### src/rtl/sum_pkg.sv
// sum_pkg: widths and state encoding shared by the adder, the window averager and benches.
// Revision: 1.0
`default_nettype none

package sum_pkg;

  localparam int SUM_W  = 6;
  localparam int OPND_W = 4;

  typedef enum logic {
    FILL = 1'b0,
    RUN  = 1'b1
  } win_state_t;

endpackage

`default_nettype wire

### src/rtl/window_shreg.sv
// window_shreg: DEPTH x WIDTH shift register, entry 0 newest, oldest entry exposed combinationally.
// Revision: 1.0
`default_nettype none

module window_shreg
  import sum_pkg::*;
#(
  parameter int DEPTH = 4,
  parameter int WIDTH = SUM_W
) (
  input  logic             clk,
  input  logic             rst_n,
  input  logic             en,
  input  logic             clr,
  input  logic [WIDTH-1:0] din,
  output logic [WIDTH-1:0] oldest
);

  logic [WIDTH-1:0] entries [DEPTH];

  always_ff @(posedge clk or negedge rst_n) begin
    if (!rst_n) begin
      for (int i = 0; i < DEPTH; i++) entries[i] <= '0;
    end else if (clr) begin
      for (int i = 0; i < DEPTH; i++) entries[i] <= '0;
    end else if (en) begin
      entries[0] <= din;
      for (int i = 1; i < DEPTH; i++) entries[i] <= entries[i-1];
    end
  end

  assign oldest = entries[DEPTH-1];

endmodule

`default_nettype wire

### src/rtl/sum_window_avg.sv
// sum_window_avg: sliding-window total and truncated average over the last 2**DEPTH_LOG2 samples.
// Revision: 1.0
`default_nettype none

module sum_window_avg
  import sum_pkg::*;
#(
  parameter int DEPTH_LOG2 = 2,
  parameter int IN_W       = SUM_W
) (
  input  logic                       clk,
  input  logic                       rst_n,
  input  logic                       in_valid,
  input  logic [IN_W-1:0]            in_data,
  input  logic                       clear,
  output logic                       out_valid,
  output logic [IN_W+DEPTH_LOG2-1:0] out_sum,
  output logic [IN_W-1:0]            out_avg,
  output logic                       full
);

  localparam int N     = 1 << DEPTH_LOG2;
  localparam int TOT_W = IN_W + DEPTH_LOG2;
  localparam int CNT_W = DEPTH_LOG2 + 1;
  localparam logic [CNT_W-1:0] CNT_LAST = CNT_W'(N - 1);
  localparam logic [CNT_W-1:0] CNT_FULL = CNT_W'(N);

  win_state_t       state;
  logic [CNT_W-1:0] count;
  logic [TOT_W-1:0] total;
  logic [IN_W-1:0]  oldest;
  logic             accept;

  assign accept = in_valid && !clear;

  window_shreg #(
    .DEPTH (N),
    .WIDTH (IN_W)
  ) u_shreg (
    .clk    (clk),
    .rst_n  (rst_n),
    .en     (accept),
    .clr    (clear),
    .din    (in_data),
    .oldest (oldest)
  );

  // Entries are zero until overwritten, so the same update works during fill.
  always_ff @(posedge clk or negedge rst_n) begin
    if (!rst_n) begin
      state     <= FILL;
      count     <= '0;
      total     <= '0;
      out_valid <= 1'b0;
      full      <= 1'b0;
    end else if (clear) begin
      state     <= FILL;
      count     <= '0;
      total     <= '0;
      out_valid <= 1'b0;
      full      <= 1'b0;
    end else if (in_valid) begin
      total <= total + TOT_W'(in_data) - TOT_W'(oldest);
      case (state)
        FILL: begin
          if (count == CNT_LAST) begin
            count     <= CNT_FULL;
            state     <= RUN;
            full      <= 1'b1;
            out_valid <= 1'b1;
          end else begin
            count     <= count + CNT_W'(1);
            out_valid <= 1'b0;
          end
        end
        RUN: begin
          out_valid <= 1'b1;
        end
        default: begin
          state     <= FILL;
          out_valid <= 1'b0;
        end
      endcase
    end else begin
      out_valid <= 1'b0;
    end
  end

  assign out_sum = total;
  assign out_avg = total[TOT_W-1:DEPTH_LOG2];

endmodule

`default_nettype wire

### config.mk
export PLATFORM = ihp-sg13g2
export DESIGN_NAME = sum_window_avg
export DESIGN_NICKNAME = d
export VERILOG_FILES = /design/src/rtl/sum_pkg.sv /design/src/rtl/window_shreg.sv /design/src/rtl/sum_window_avg.sv
export SDC_FILE = /design/constraint.sdc
export NUM_CORES = 1
export LEC_CHECK = 0
export BUFFER_PORTS_ARGS = -buffer_cell sg13g2_buf_2
export CORE_MARGIN = 22
export CORE_UTILIZATION = 40
export CTS_CLUSTER_SIZE = 7
export DETAILED_ROUTE_END_ITERATION = 8
export HOLD_SLACK_MARGIN = 0.12
export PLACE_DENSITY = 0.58
export SLEW_MARGIN = 30
export SYNTH_ARGS = -nofsm -noshare
export SYNTH_HDL_FRONTEND = slang
export SYNTH_HIERARCHICAL = 1
export SYNTH_SLANG_ARGS = --single-unit
### constraint.sdc
create_clock -name clk -period 5.8 [get_ports clk]
set_clock_uncertainty 0.2 [all_clocks]
set_input_delay 0.87 -clock clk [delete_from_list [all_inputs] [get_ports clk]]
set_output_delay 0.87 -clock clk [all_outputs]
set_load 0.01 [all_outputs]
After elaboration in Yosys (flattened, before gate mapping)
Index checks and enable logic that the tools add are counted.
{ "classes": {"addsub": 3, "eq_ne": 2, "n_mux": 19, "n_bitwise": 1, "n_reduce_logical": 7} }
{ "ops": {"columns": ["op", "n"], "rows": [
  ["$mux 24", 2],
  ["$mux 8", 2],
  ["$mux 3", 4],
  ["$mux 1", 10],
  ["$add 8x6->8", 1],
  ["$sub 8x6->8", 1],
  ["$reduce_bool 2->1", 3],
  ["$add 3x1->3 const B", 1],
  ["$eq 3x2->1 const B", 1],
  ["$reduce_and 3->1", 1],
  ["$ne 2x2->1 const B", 1],
  ["$pmux 1 s2", 1],
  ["$reduce_and 2->1", 1],
  ["$logic_and 1x1->1", 1],
  ["$logic_not 1->1", 1],
  ["$not 1->1", 1]
]} }
{ "totals": {"regBits": 38, "out_inout_bits": 16} }

Depth between registers and ports, before layout
Gate-level depths: netlist of the first run.
{ "logic_depth": {"depth_word": 5, "ltp_mapped": 13} }

Cells and area by module
The synthesis of the first run kept the hierarchy.
{ "modules_own_cells": {"columns": ["mod", "instances", "cells_per_inst", "area_each_um2", "seq_area_each_um2"], "rows": [
  ["sum_window_avg", 1, 197, 2447.6, 685.8],
  ["window_shreg", 1, 109, 2193.6, 1175.7]
]} }

Worst setup path after synthesis of the first run
Ideal clock, no wire load.
{ "synth_timing": {"path_kind": "input port to flip-flop", "start": "in in_data[2]", "end": "reg total[7], in the netlist out_sum[7]", "setup_ps": 122, "arrival_ps": 2487, "path_slack_ps": 2992, "stages": 11, "n_path_buf": 0, "path_cell_list": "xnor2_1 -> xor2_1 -> a22oi_1 -> a221oi_1 -> nand2_1 -> a221oi_1 -> o21ai_1 -> nor3_1 -> nor3_1 -> a221oi_1 -> mux2_1"} }
{ "synth_between": {"elab_chain_cells": 4} }
{ "synth_lines": {"columns": ["element", "line_no", "source"], "rows": [
  ["start, declared", "sum_window_avg.sv:14", "input logic [IN_W-1:0] in_data,"],
  ["$add 8x6->8", "sum_window_avg.sv:63", "total <= total + TOT_W'(in_data) - TOT_W'(oldest);"],
  ["$sub 8x6->8", "sum_window_avg.sv:63", null],
  ["$mux 8", "sum_window_avg.sv:62", "end else if (in_valid) begin"],
  ["$mux 8", "sum_window_avg.sv:56", "end else if (clear) begin"],
  ["end signal, assigned", "sum_window_avg.sv:63", null],
  ["end, declared", "sum_window_avg.sv:30", "logic [TOT_W-1:0] total;"]
]} }
No other way between the ends. The select of a mux whose other input is x is not followed.
A chain may end at the register's enable or synchronous reset.

Final worst setup path of the first run
Same ends and word-level chain as after synthesis.

==> results.json, run 1 <==
{
  "status": "complete, no violations",
  "ctsResizeCount": 0,
  "ant_nets": 0,
  "critical_path_class": "input port to register",
  "die_h_um": 152,
  "timing.rr.end": "out_sum[7]",
  "wire_per_inst_um": 21.3,
  "clock.fmax_mhz": 334,
  "hold_end": "u_shreg/entries[15]",
  "slowest_delay_ns": 0.31,
  "synth_area_per_cell_um2": 15.2,
  "slowest_stage": "a221oi_1",
  "wirelength_mm": 8.04,
  "start_util_pct": 40.8,
  "grt-ovfl-total": 0,
  "drive_gt1_share_pct": 19.8,
  "synth_cell_type_count": 30,
  "drv_fanout": 0,
  "die-area_um2": 23000,
  "hold_class": "register to register",
  "grt_usage_pct": 4.98,
  "rows": 28,
  "finalSetupTns_ns": 0,
  "h-tree-depth": 3,
  "clk_latency_ns": 0.23,
  "synth_comb_area_leader": "simple AND/OR/NAND/NOR gates",
  "final_cell_mix": "dfrbpq_1, dlygate4sd3_1, nand2b_1",
  "syn2layout_area_growth_pct": 17.1,
  "taps": 0,
  "drtPass1Iterations": 4,
  "grt_max_degree": 9,
  "layout_commonest_cell": "dfrbpq_1",
  "cp-start-kind": "input port",
  "vias_per_cell": 5.84,
  "first_iter_violations": 116,
  "cp.arrival_ns": 2.90,
  "vias": 2209,
  "worstSetupEndpointType": "register",
  "port_buffers": 25,
  "critical_path_required_ns": 5.71,
  "die_w_um": 152,
  "synthMuxAreaShare_pct": 1.17,
  "setup_violations": 0,
  "synth_flop_cell": "dfrbpq_1",
  "report.final.slew_viol_count": 0,
  "grt_pass1_wl_mm": 13.4,
  "crit_chain": "buf_2 > xnor2_1 > xor2_1 > a22oi_1 > a221oi_1 > nand2_1 > a221oi_1 > o21ai_1 > nor4_1 > nor2_1 > a221oi_1 > mux2_1",
  "synth_warnings": 4,
  "synth-simple-area-share_pct": 26.7,
  "maxCapViolCount": 0,
  "antenna_cells": 0,
  "finalWeightedCongestion": 0.495,
  "min_from": "u_shreg/entries[15]",
  "whs_path_depth": 2,
  "synth_compound_area_share_pct": 17.0,
  "powerDensity_nw_per_um2": 117,
  "core_um2": 11400,
  "path_common_cell": "a221oi_1",
  "drc_errors": 0,
  "cts_made_buffers": 9,
  "ys_seq_area_share_pct": 40.1,
  "leakage_uw": 0.395,
  "dp_hpwl_mm": 5.80,
  "finalCriticalPeriod_ns": 2.99,
  "worst-path-max-fanout": 6,
  "r2r_slack_ns": 3.28,
  "root_buffer": "buf_4",
  "syn-cell-area_um2": 4640,
  "r2r_cells": 12,
  "cts_buffer_depth": 2,
  "max_slew_margin_pct": 87.2,
  "grt_pass1_vias": 2251,
  "fin_nets": 388,
  "cts_tree": "done",
  "regToRegStartpoint": "out_sum[0]",
  "p_total_uw": 636,
  "worst-slew-pin-transition_ns": 0.320,
  "synth_cells": 306,
  "ys_ff_latch": 38,
  "antenna_found_initial": 0,
  "clkTransAtPathRegs_ns": 0.04,
  "layout_worst_path_cycle_share_pct": 51.5,
  "ios": 26,
  "cts_sinks": 38,
  "syn_nets": 316,
  "synth_xor_area_share_pct": 7.19,
  "ir_worst_vdd_v": 0.00101,
  "rsz0062_at_grt": "false",
  "hold_viol_final": 0
}
## cell type report
class	count	area, µm²
sequential	38	1860
multi-input combinational	236	2420
clock inverter	2	10.9
fill	716	5940
timing repair buffer	85	971
inverter	8	43.5
clock buffer	9	131
## flip-flops by register name, indices dropped and copies added (netlist names)
register and cells:
count 3, full 1, out_sum 8, out_valid 1, state 1, u_shreg/entries 18, u_shreg/oldest 6
## per-layer routing
| metal | track usage [%] | wire [µm] | up-vias |
|---|---|---|---|
| Metal1 | - | - | 1197 |
| Metal2 | 12.5 | 4400 | 987 |
| Metal3 | 7.94 | 3570 | 25 |
| Metal4 | 0 | 70 | 0 |
| Metal5 | 0 | 0 | - |
## where the power goes
part	switching [µW]	internal [µW]
Combinational	74.1	58.7
Clock	63.6	57.9
Sequential	7.90	374
Total	146	490
## worst max-delay path by stage
stage,start,end,slack [ns]
2_1_floorplan,in_data[2],out_sum[7],2.99
4_1_cts,in_data[2],out_sum[7],2.88
3_5_place_dp,in_data[2],out_sum[7],2.64
5_1_grt,in_data[0],out_sum[7],2.67
6_report,in_data[2],out_sum[7],2.81
3_3_place_gp,in_data[0],out_sum[7],2.71
## critical path, delay by kind of cell
family | cells | cell delay (ns)
compound gates | 5 | 1.04
xor+xnor | 2 | 0.33
buf+inv | 1 | 0.09
mux | 1 | 0.19
simple gates | 3 | 0.39
## what timing repair did
| item | in CTS | in global routing |
|---|---|---|
| setup buffers | 0 | 0 |
| hold buffers | 34 | 0 |
| endpoints found under the hold margin | 20 | 0 |
## cell families (layout without fill, tap and decap cells)
family | after synthesis | in the layout
AO/OA/AOI/OAI | 70 | 70
XOR/XNOR | 23 | 23
buffers and inverters | 32 | 104
flip-flops | 38 | 38
multiplexers | 3 | 3
AND/OR/NAND/NOR | 140 | 140
## cell usage after synthesis (3+ instances only)
| cell type | instances | area share [%] |
|---|---|---|
| inv_1 | 8 | 0.94 |
| nand4_1 | 3 | 0.70 |
| nor4_1 | 3 | 0.70 |
| nor3_1 | 7 | 1.4 |
| mux2_1 | 3 | 1.2 |
| buf_4 | 3 | 0.94 |
| nand3_1 | 6 | 1.2 |
| o21ai_1 | 19 | 3.7 |
| and2_1 | 4 | 0.78 |
| xnor2_1 | 18 | 5.6 |
| a221oi_1 | 7 | 2.2 |
| nand2b_1 | 30 | 5.9 |
| nand2_1 | 24 | 3.8 |
| a21oi_2 | 20 | 6.3 |
| buf_1 | 14 | 2.2 |
| a21oi_1 | 21 | 4.1 |
| nor2_1 | 29 | 4.5 |
| dfrbpq_1 | 38 | 40 |
| buf_16 | 3 | 2.9 |
| nand2_2 | 20 | 4.7 |
| xor2_1 | 5 | 1.6 |
| buf_2 | 4 | 0.78 |
| nor2b_1 | 6 | 1.2 |
## stage by stage
stage | area [µm²] | setup WS, ns | instances | utilization, % | hold slack [ns]
6_report | 5440 | 2.81 | 378 | 47.8 | 0.120
5_1_grt | 5440 | 2.67 | 378 | 47.8 | 0.141
4_1_cts | 5440 | 2.88 | 378 | 47.8 | 0.122
3_5_place_dp | 4740 | 2.64 | 333 | 41.6 | 0.0829
3_3_place_gp | 4740 | 2.71 | 333 | 41.6 | 0.0771
2_1_floorplan | 4640 | 2.99 | 306 | - | 0.0667
Power figures use the tool's default switching activity.
==> inputs of run 2 (changes only) <==
--- a/config.mk
+++ b/config.mk
@@ -11,7 +11,7 @@
 export CTS_CLUSTER_SIZE = 7
 export DETAILED_ROUTE_END_ITERATION = 8
 export HOLD_SLACK_MARGIN = 0.12
-export PLACE_DENSITY = 0.58
+export PLACE_DENSITY = 0.6
 export SLEW_MARGIN = 30
 export SYNTH_ARGS = -nofsm -noshare
 export SYNTH_HDL_FRONTEND = slang
==> constraint.sdc (replaced) <==
create_clock -name clk -period 2.62 [get_ports clk]
set_clock_uncertainty 0.2 [all_clocks]
set_input_delay 0.393 -clock clk [delete_from_list [all_inputs] [get_ports clk]]
set_output_delay 0.393 -clock clk [all_outputs]
set_load 0.01 [all_outputs]
==> results.json, run 2 (synthesis results as in run 1) <==
{
  "p_comb_share_pct": 21.3,
  "cts_buffer_depth": 2,
  "max_slew_margin_pct": 88.0,
  "worstSetupStartpoint": "out_sum[1]",
  "ant_nets": 0,
  "maxCapViolCount": 0,
  "p_total_uw": 1410,
  "cp-start-kind": "register",
  "fin_util_pct": 47.8,
  "grt_pass1_vias": 2318,
  "hold_viol_final": 0,
  "finalCriticalPeriod_ns": 2.43,
  "drv_fanout": 0,
  "rows": 28,
  "taps": 0,
  "grt_usage_pct": 5.15,
  "port_buffers": 25,
  "drc_errors": 0,
  "vias": 2220,
  "largest_reg_flops": 18,
  "ios": 26,
  "worst-slew-pin-transition_ns": 0.300,
  "setup_violations": 0,
  "p_sw_uw": 326,
  "clkTransAtPathRegs_ns": 0.05,
  "register_area_um2": 1860,
  "die_h_um": 152,
  "pwr-share-clk_pct": 18.9,
  "cp.arrival_ns": 2.34,
  "wirelength_mm": 8.33,
  "critical_path_class": "register to register",
  "start_util_pct": 40.8,
  "worst-path-max-fanout": 7,
  "die-area_um2": 23000,
  "dp_hpwl_mm": 6.09,
  "powerDensity_nw_per_um2": 260,
  "drtPass1Iterations": 4,
  "top_register": "u_shreg/entries",
  "finalWeightedCongestion": 0.493,
  "hold_class": "register to register",
  "drive_gt1_share_pct": 20.4,
  "vias_per_cell": 5.80,
  "intPower_uw": 1090,
  "regToRegStartpoint": "out_sum[1]",
  "report.final.slew_viol_count": 0,
  "first_iter_violations": 119,
  "rsz0062_at_grt": "false",
  "layout_commonest_cell": "dfrbpq_1",
  "critical_path_required_ns": 2.53,
  "cts_made_buffers": 9,
  "syn2layout_area_growth_pct": 17.2,
  "final_cell_mix": "dfrbpq_1, buf_1, nand2b_1, dlygate4sd3_1, nor2_1",
  "leakage_uw": 0.395,
  "antenna_cells": 0,
  "wire_per_inst_um": 21.8,
  "hold_ws_ns": 0.114,
  "grt_pass1_wl_mm": 14.0,
  "antenna_found_initial": 0,
  "multiInputGateArea_um2": 2420,
  "finalSetupTns_ns": 0,
  "die_w_um": 152,
  "grt_max_degree": 9,
  "root_buffer": "buf_4",
  "cts_sinks": 38,
  "clock.fmax_mhz": 411,
  "clk_latency_ns": 0.22,
  "cts_tree": "done",
  "h-tree-depth": 3,
  "nFillCells": 702,
  "core_um2": 11400,
  "grt-ovfl-total": 0,
  "p_seq_share_pct": 59.8,
  "status": "complete, no violations",
  "worstSetupEndpointType": "register",
  "ir_worst_vdd_v": 0.00342,
  "p_sw_share_pct": 23.0,
  "layout_worst_path_cycle_share_pct": 92.8,
  "fin_nets": 393,
  "min_from": "u_shreg/entries[23]"
}
-- run 2: cell types whose count changed in the layout (fill, tap and decap cells not counted) --
cell,previous run,this run
buf_1,26,32
dlygate4sd3_1,34,30
buf_2,25,28
-- run 2: cell type report --
| cell class | count | share of cell area (%) |
|---|---|---|
| clock buffers | 9 | 2.40 |
| clock inverters | 2 | 0.200 |
| inverters | 8 | 0.800 |
| multi-input cells | 236 | 44.4 |
| flip-flops and latches | 38 | 34.2 |
| repair buffers | 90 | 17.9 |
-- run 2: power by group through the flow --
stage | sequential [µW] | combinational, µW | clock, µW
3_3_place_gp | 857 | 285 | 0
4_1_cts | 846 | 301 | 277
6_report | 846 | 302 | 267
5_1_grt | 849 | 337 | 303
3_5_place_dp | 858 | 286 | 0
2_1_floorplan | 862 | 199 | 0
-- run 2: path summary, 6_finish.rpt --
path | endpoint | slack [ns] | cells past startpoint
min reg2reg | u_shreg/entries[23] | 0.11 | 2
max in group asynchronous | out_sum[4] | 1.45 | 4
min in group asynchronous | u_shreg/oldest[4] | 0.19 | 1
max | out_sum[7] | 0.19 | 12
min | u_shreg/entries[23] | 0.11 | 2
max reg2reg | out_sum[7] | 0.19 | 12
-- run 2: repair_timing --
action / in CTS / in global routing
endpoints found under the hold margin: 20 / 0
setup buffers: 0 / 1
resized for setup: 0 / 0
endpoints found under the setup margin: 0 / 1
hold buffers: 30 / 0
-- run 2: worst max-delay path, cell delays in order, from the launching register on --
cell      delay (ns)
dfrbpq_1        0.25
buf_1           0.18
a21oi_1         0.06
o21ai_1         0.10
a221oi_1        0.13
a221oi_1        0.22
nand2_1         0.12
a221oi_1        0.25
o21ai_1         0.18
nor4_1          0.20
nor2_1          0.07
a221oi_1        0.17
mux2_1          0.19
-- run 2: metrics by stage --
step	area [µm²]	worst slack [ns]	instances
floorplan	4640	0.289	306
global placement	4800	0.0525	341
detailed placement	4800	0.0196	341
CTS	5430	0.208	382
global route	5440	0.00786	383
finish	5440	0.188	383
-- run 2: routing by layer --
layer	wire, µm	vias to the layer above	track usage [%]	part of all wire [%]
Metal3	3630	34	8.19	44
Metal2	4540	979	13.0	55
Metal4	154	2	0	1.8
Metal1	-	1205	-	-
Metal5	2	-	0	0.024
==> inputs of run 3 (changes only) <==
--- a/config.mk
+++ b/config.mk
@@ -11,9 +11,8 @@
 export CTS_CLUSTER_SIZE = 7
 export DETAILED_ROUTE_END_ITERATION = 8
 export HOLD_SLACK_MARGIN = 0.12
-export PLACE_DENSITY = 0.6
+export PLACE_DENSITY = 0.61
 export SLEW_MARGIN = 30
 export SYNTH_ARGS = -nofsm -noshare
 export SYNTH_HDL_FRONTEND = slang
-export SYNTH_HIERARCHICAL = 1
 export SYNTH_SLANG_ARGS = --single-unit
==> results.json, run 3 <==
{
  "first_iter_violations": 117,
  "drtPass1Iterations": 4,
  "synth_area_per_cell_um2": 14.2,
  "wire_per_inst_um": 21.6,
  "cts_tree": "done",
  "hold_viol_final": 0,
  "stdcell_count": 366,
  "layout_worst_path_cycle_share_pct": 76.4,
  "metal2_usage_pct": 13.2,
  "grt_pass1_wl_mm": 13.0,
  "layout_commonest_cell": "nand2_1",
  "ant_nets": 0,
  "placed_area_um2": 4510,
  "drv_fanout": 0,
  "p_total_uw": 1480,
  "synth_cells": 301,
  "design_area_um2": 5080,
  "die_w_um": 147,
  "fin_nets": 376,
  "powerDensity_nw_per_um2": 292,
  "cts_buffer_depth": 2,
  "clk_latency_ns": 0.23,
  "grt_use_metal4_pct": 0,
  "critical_path_class": "input port to register",
  "report.final.slew_viol_count": 0,
  "die-area_um2": 21700,
  "ctsResizeCount": 0,
  "cts_sinks": 38,
  "finalWeightedCongestion": 0.508,
  "drive_gt1_share_pct": 10.4,
  "worstSetupEndpointType": "register",
  "ys_seq_area_share_pct": 43.7,
  "leakage_uw": 0.366,
  "grt_util_metal3_pct": 8.55,
  "grt_usage_pct": 5.30,
  "synth_flop_cell": "dfrbpq_1",
  "cp-start-kind": "input port",
  "yosys.area.top_type": "dfrbpq_1",
  "status": "complete, no violations",
  "syn-cell-area_um2": 4260,
  "grt_max_degree": 9,
  "clock.fmax_mhz": 499,
  "finalSetupTns_ns": 0,
  "drc_errors": 0,
  "synth_warnings": 1,
  "setup_violations": 0,
  "rsz0062_at_grt": "false",
  "dp_slack_ns": 0.378,
  "port_buffers": 25,
  "syn_nets": 311,
  "largest_reg_flops": 18,
  "start_util_pct": 40.7,
  "vias": 2151,
  "cts_setup_buffers": 0,
  "ys_top_cells_by_count": "nand2_1, dfrbpq_1, a21oi_1, nor2_1, buf_1",
  "ys_ff_latch": 38,
  "hold_class": "register to register",
  "h-tree-depth": 3,
  "syn2layout_area_growth_pct": 19.1,
  "worst-path-max-fanout": 5,
  "grt_pass1_vias": 2204,
  "synthTopCellsByArea": "dfrbpq_1, nand2_1, a21oi_1",
  "place_inst": 329,
  "finalCriticalPeriod_ns": 2.00,
  "max_slew_margin_pct": 84.7,
  "cts_made_buffers": 9,
  "critical_path_required_ns": 2.53,
  "dp_hpwl_mm": 5.82,
  "yosysMostFrequentCell": "nand2_1",
  "ios": 26,
  "die_h_um": 147,
  "ir_worst_vdd_v": 0.00232,
  "grt-ovfl-total": 0,
  "worst-slew-pin-transition_ns": 0.384,
  "vias_per_cell": 5.88,
  "synth.top_cell.area_share_pct": 43.7,
  "synth_cell_type_count": 28,
  "final_cell_mix": "nand2_1, dfrbpq_1, a21oi_1",
  "core_um2": 10500,
  "root_buffer": "buf_4",
  "clkTransAtPathRegs_ns": 0.04,
  "cp.arrival_ns": 1.91,
  "wirelength_mm": 7.91,
  "maxCapViolCount": 0,
  "top_register": "u_shreg.entries",
  "antenna_cells": 0,
  "finalWorstSetupSlack_ns": 0.617,
  "antenna_found_initial": 0,
  "busiest_layer": "Metal2",
  "taps": 0,
  "rows": 27
}
run 3: changes by cell type in the layout (fill, tap and decap cells not counted), sizes merged, moves of 3 or more:
cell and delta:
nand2 +24, nand2b -20, buf -13, o21ai -8, xnor2 -7, nand4 +6
a21o +5, a21oi -5, a221oi -5, a22oi +5, dlygate4sd3 -4, nor3 -4
nor2b +3
run 3: logic make-up after synthesis:
logic type	after synthesis	share of synthesized area (%)
and+or+nand+nor	154	30.2
xor gates and xnor gates	18	6.13
DFF	38	43.7
AOI/OAI and AO/OA	62	14.3
buffers and inverters	25	4.00
muxes	4	1.74
run 3: worst paths after layout:
check                                   from                   to  slack [ns]  cells past startpoint
setup / recovery                  in_data[1]           out_sum[7]        0.62                      9
max in group asynchronous              rst_n                state        1.45                      3
min in group asynchronous              rst_n  u_shreg.entries[10]        0.21                      1
hold reg to reg            u_shreg.oldest[4]    u_shreg.oldest[4]        0.13                      2
setup reg to reg           u_shreg.oldest[1]           out_sum[7]        0.64                      8
hold / removal             u_shreg.oldest[4]    u_shreg.oldest[4]        0.13                      2
run 3: what timing repair did:
action / 4_1_cts / 5_1_grt
endpoints found under the setup margin: 0 / 0
hold buffers: 26 / 0
endpoints found under the hold margin: 26 / 0
run 3: worst max-delay path, stage by stage:
cell and delay (ns):
buf_2 0.08, xnor2_1 0.22, xor2_1 0.16, a21o_2 0.20, a221oi_1 0.27, nor4_1 0.11, a21o_1 0.14, a221oi_1 0.16
mux2_1 0.19
run 3: report_power, final:
group          total (µW)  internal, µW  switching [µW]
Clock                 263           128             135
Combinational         344           159             185
Sequential            877           841            35.3
run 3: final cells by class:
cell class              instances  area [µm²]
fillers                       616        5410
clock buffers                   9         131
flip-flops and latches         38        1860
inverters                       6        32.7
clock inverters                 2        10.9
repair buffers                 73         811
multi-input cells             238        2230
run 3: stage by stage:
stage               hold WS [ns]  utilization, %
finish                     0.131            48.4
global route               0.147            48.4
CTS                        0.127            48.4
detailed placement        0.0779            43.0
global placement          0.0755            43.0
floorplan                 0.0725               -
run 3: per-layer routing:
metal / vias to the layer above / routed length (µm)
Metal4: 0 / 174
Metal1: 1182 / -
Metal2: 938 / 4340
Metal5: - / 0
Metal3: 31 / 3390
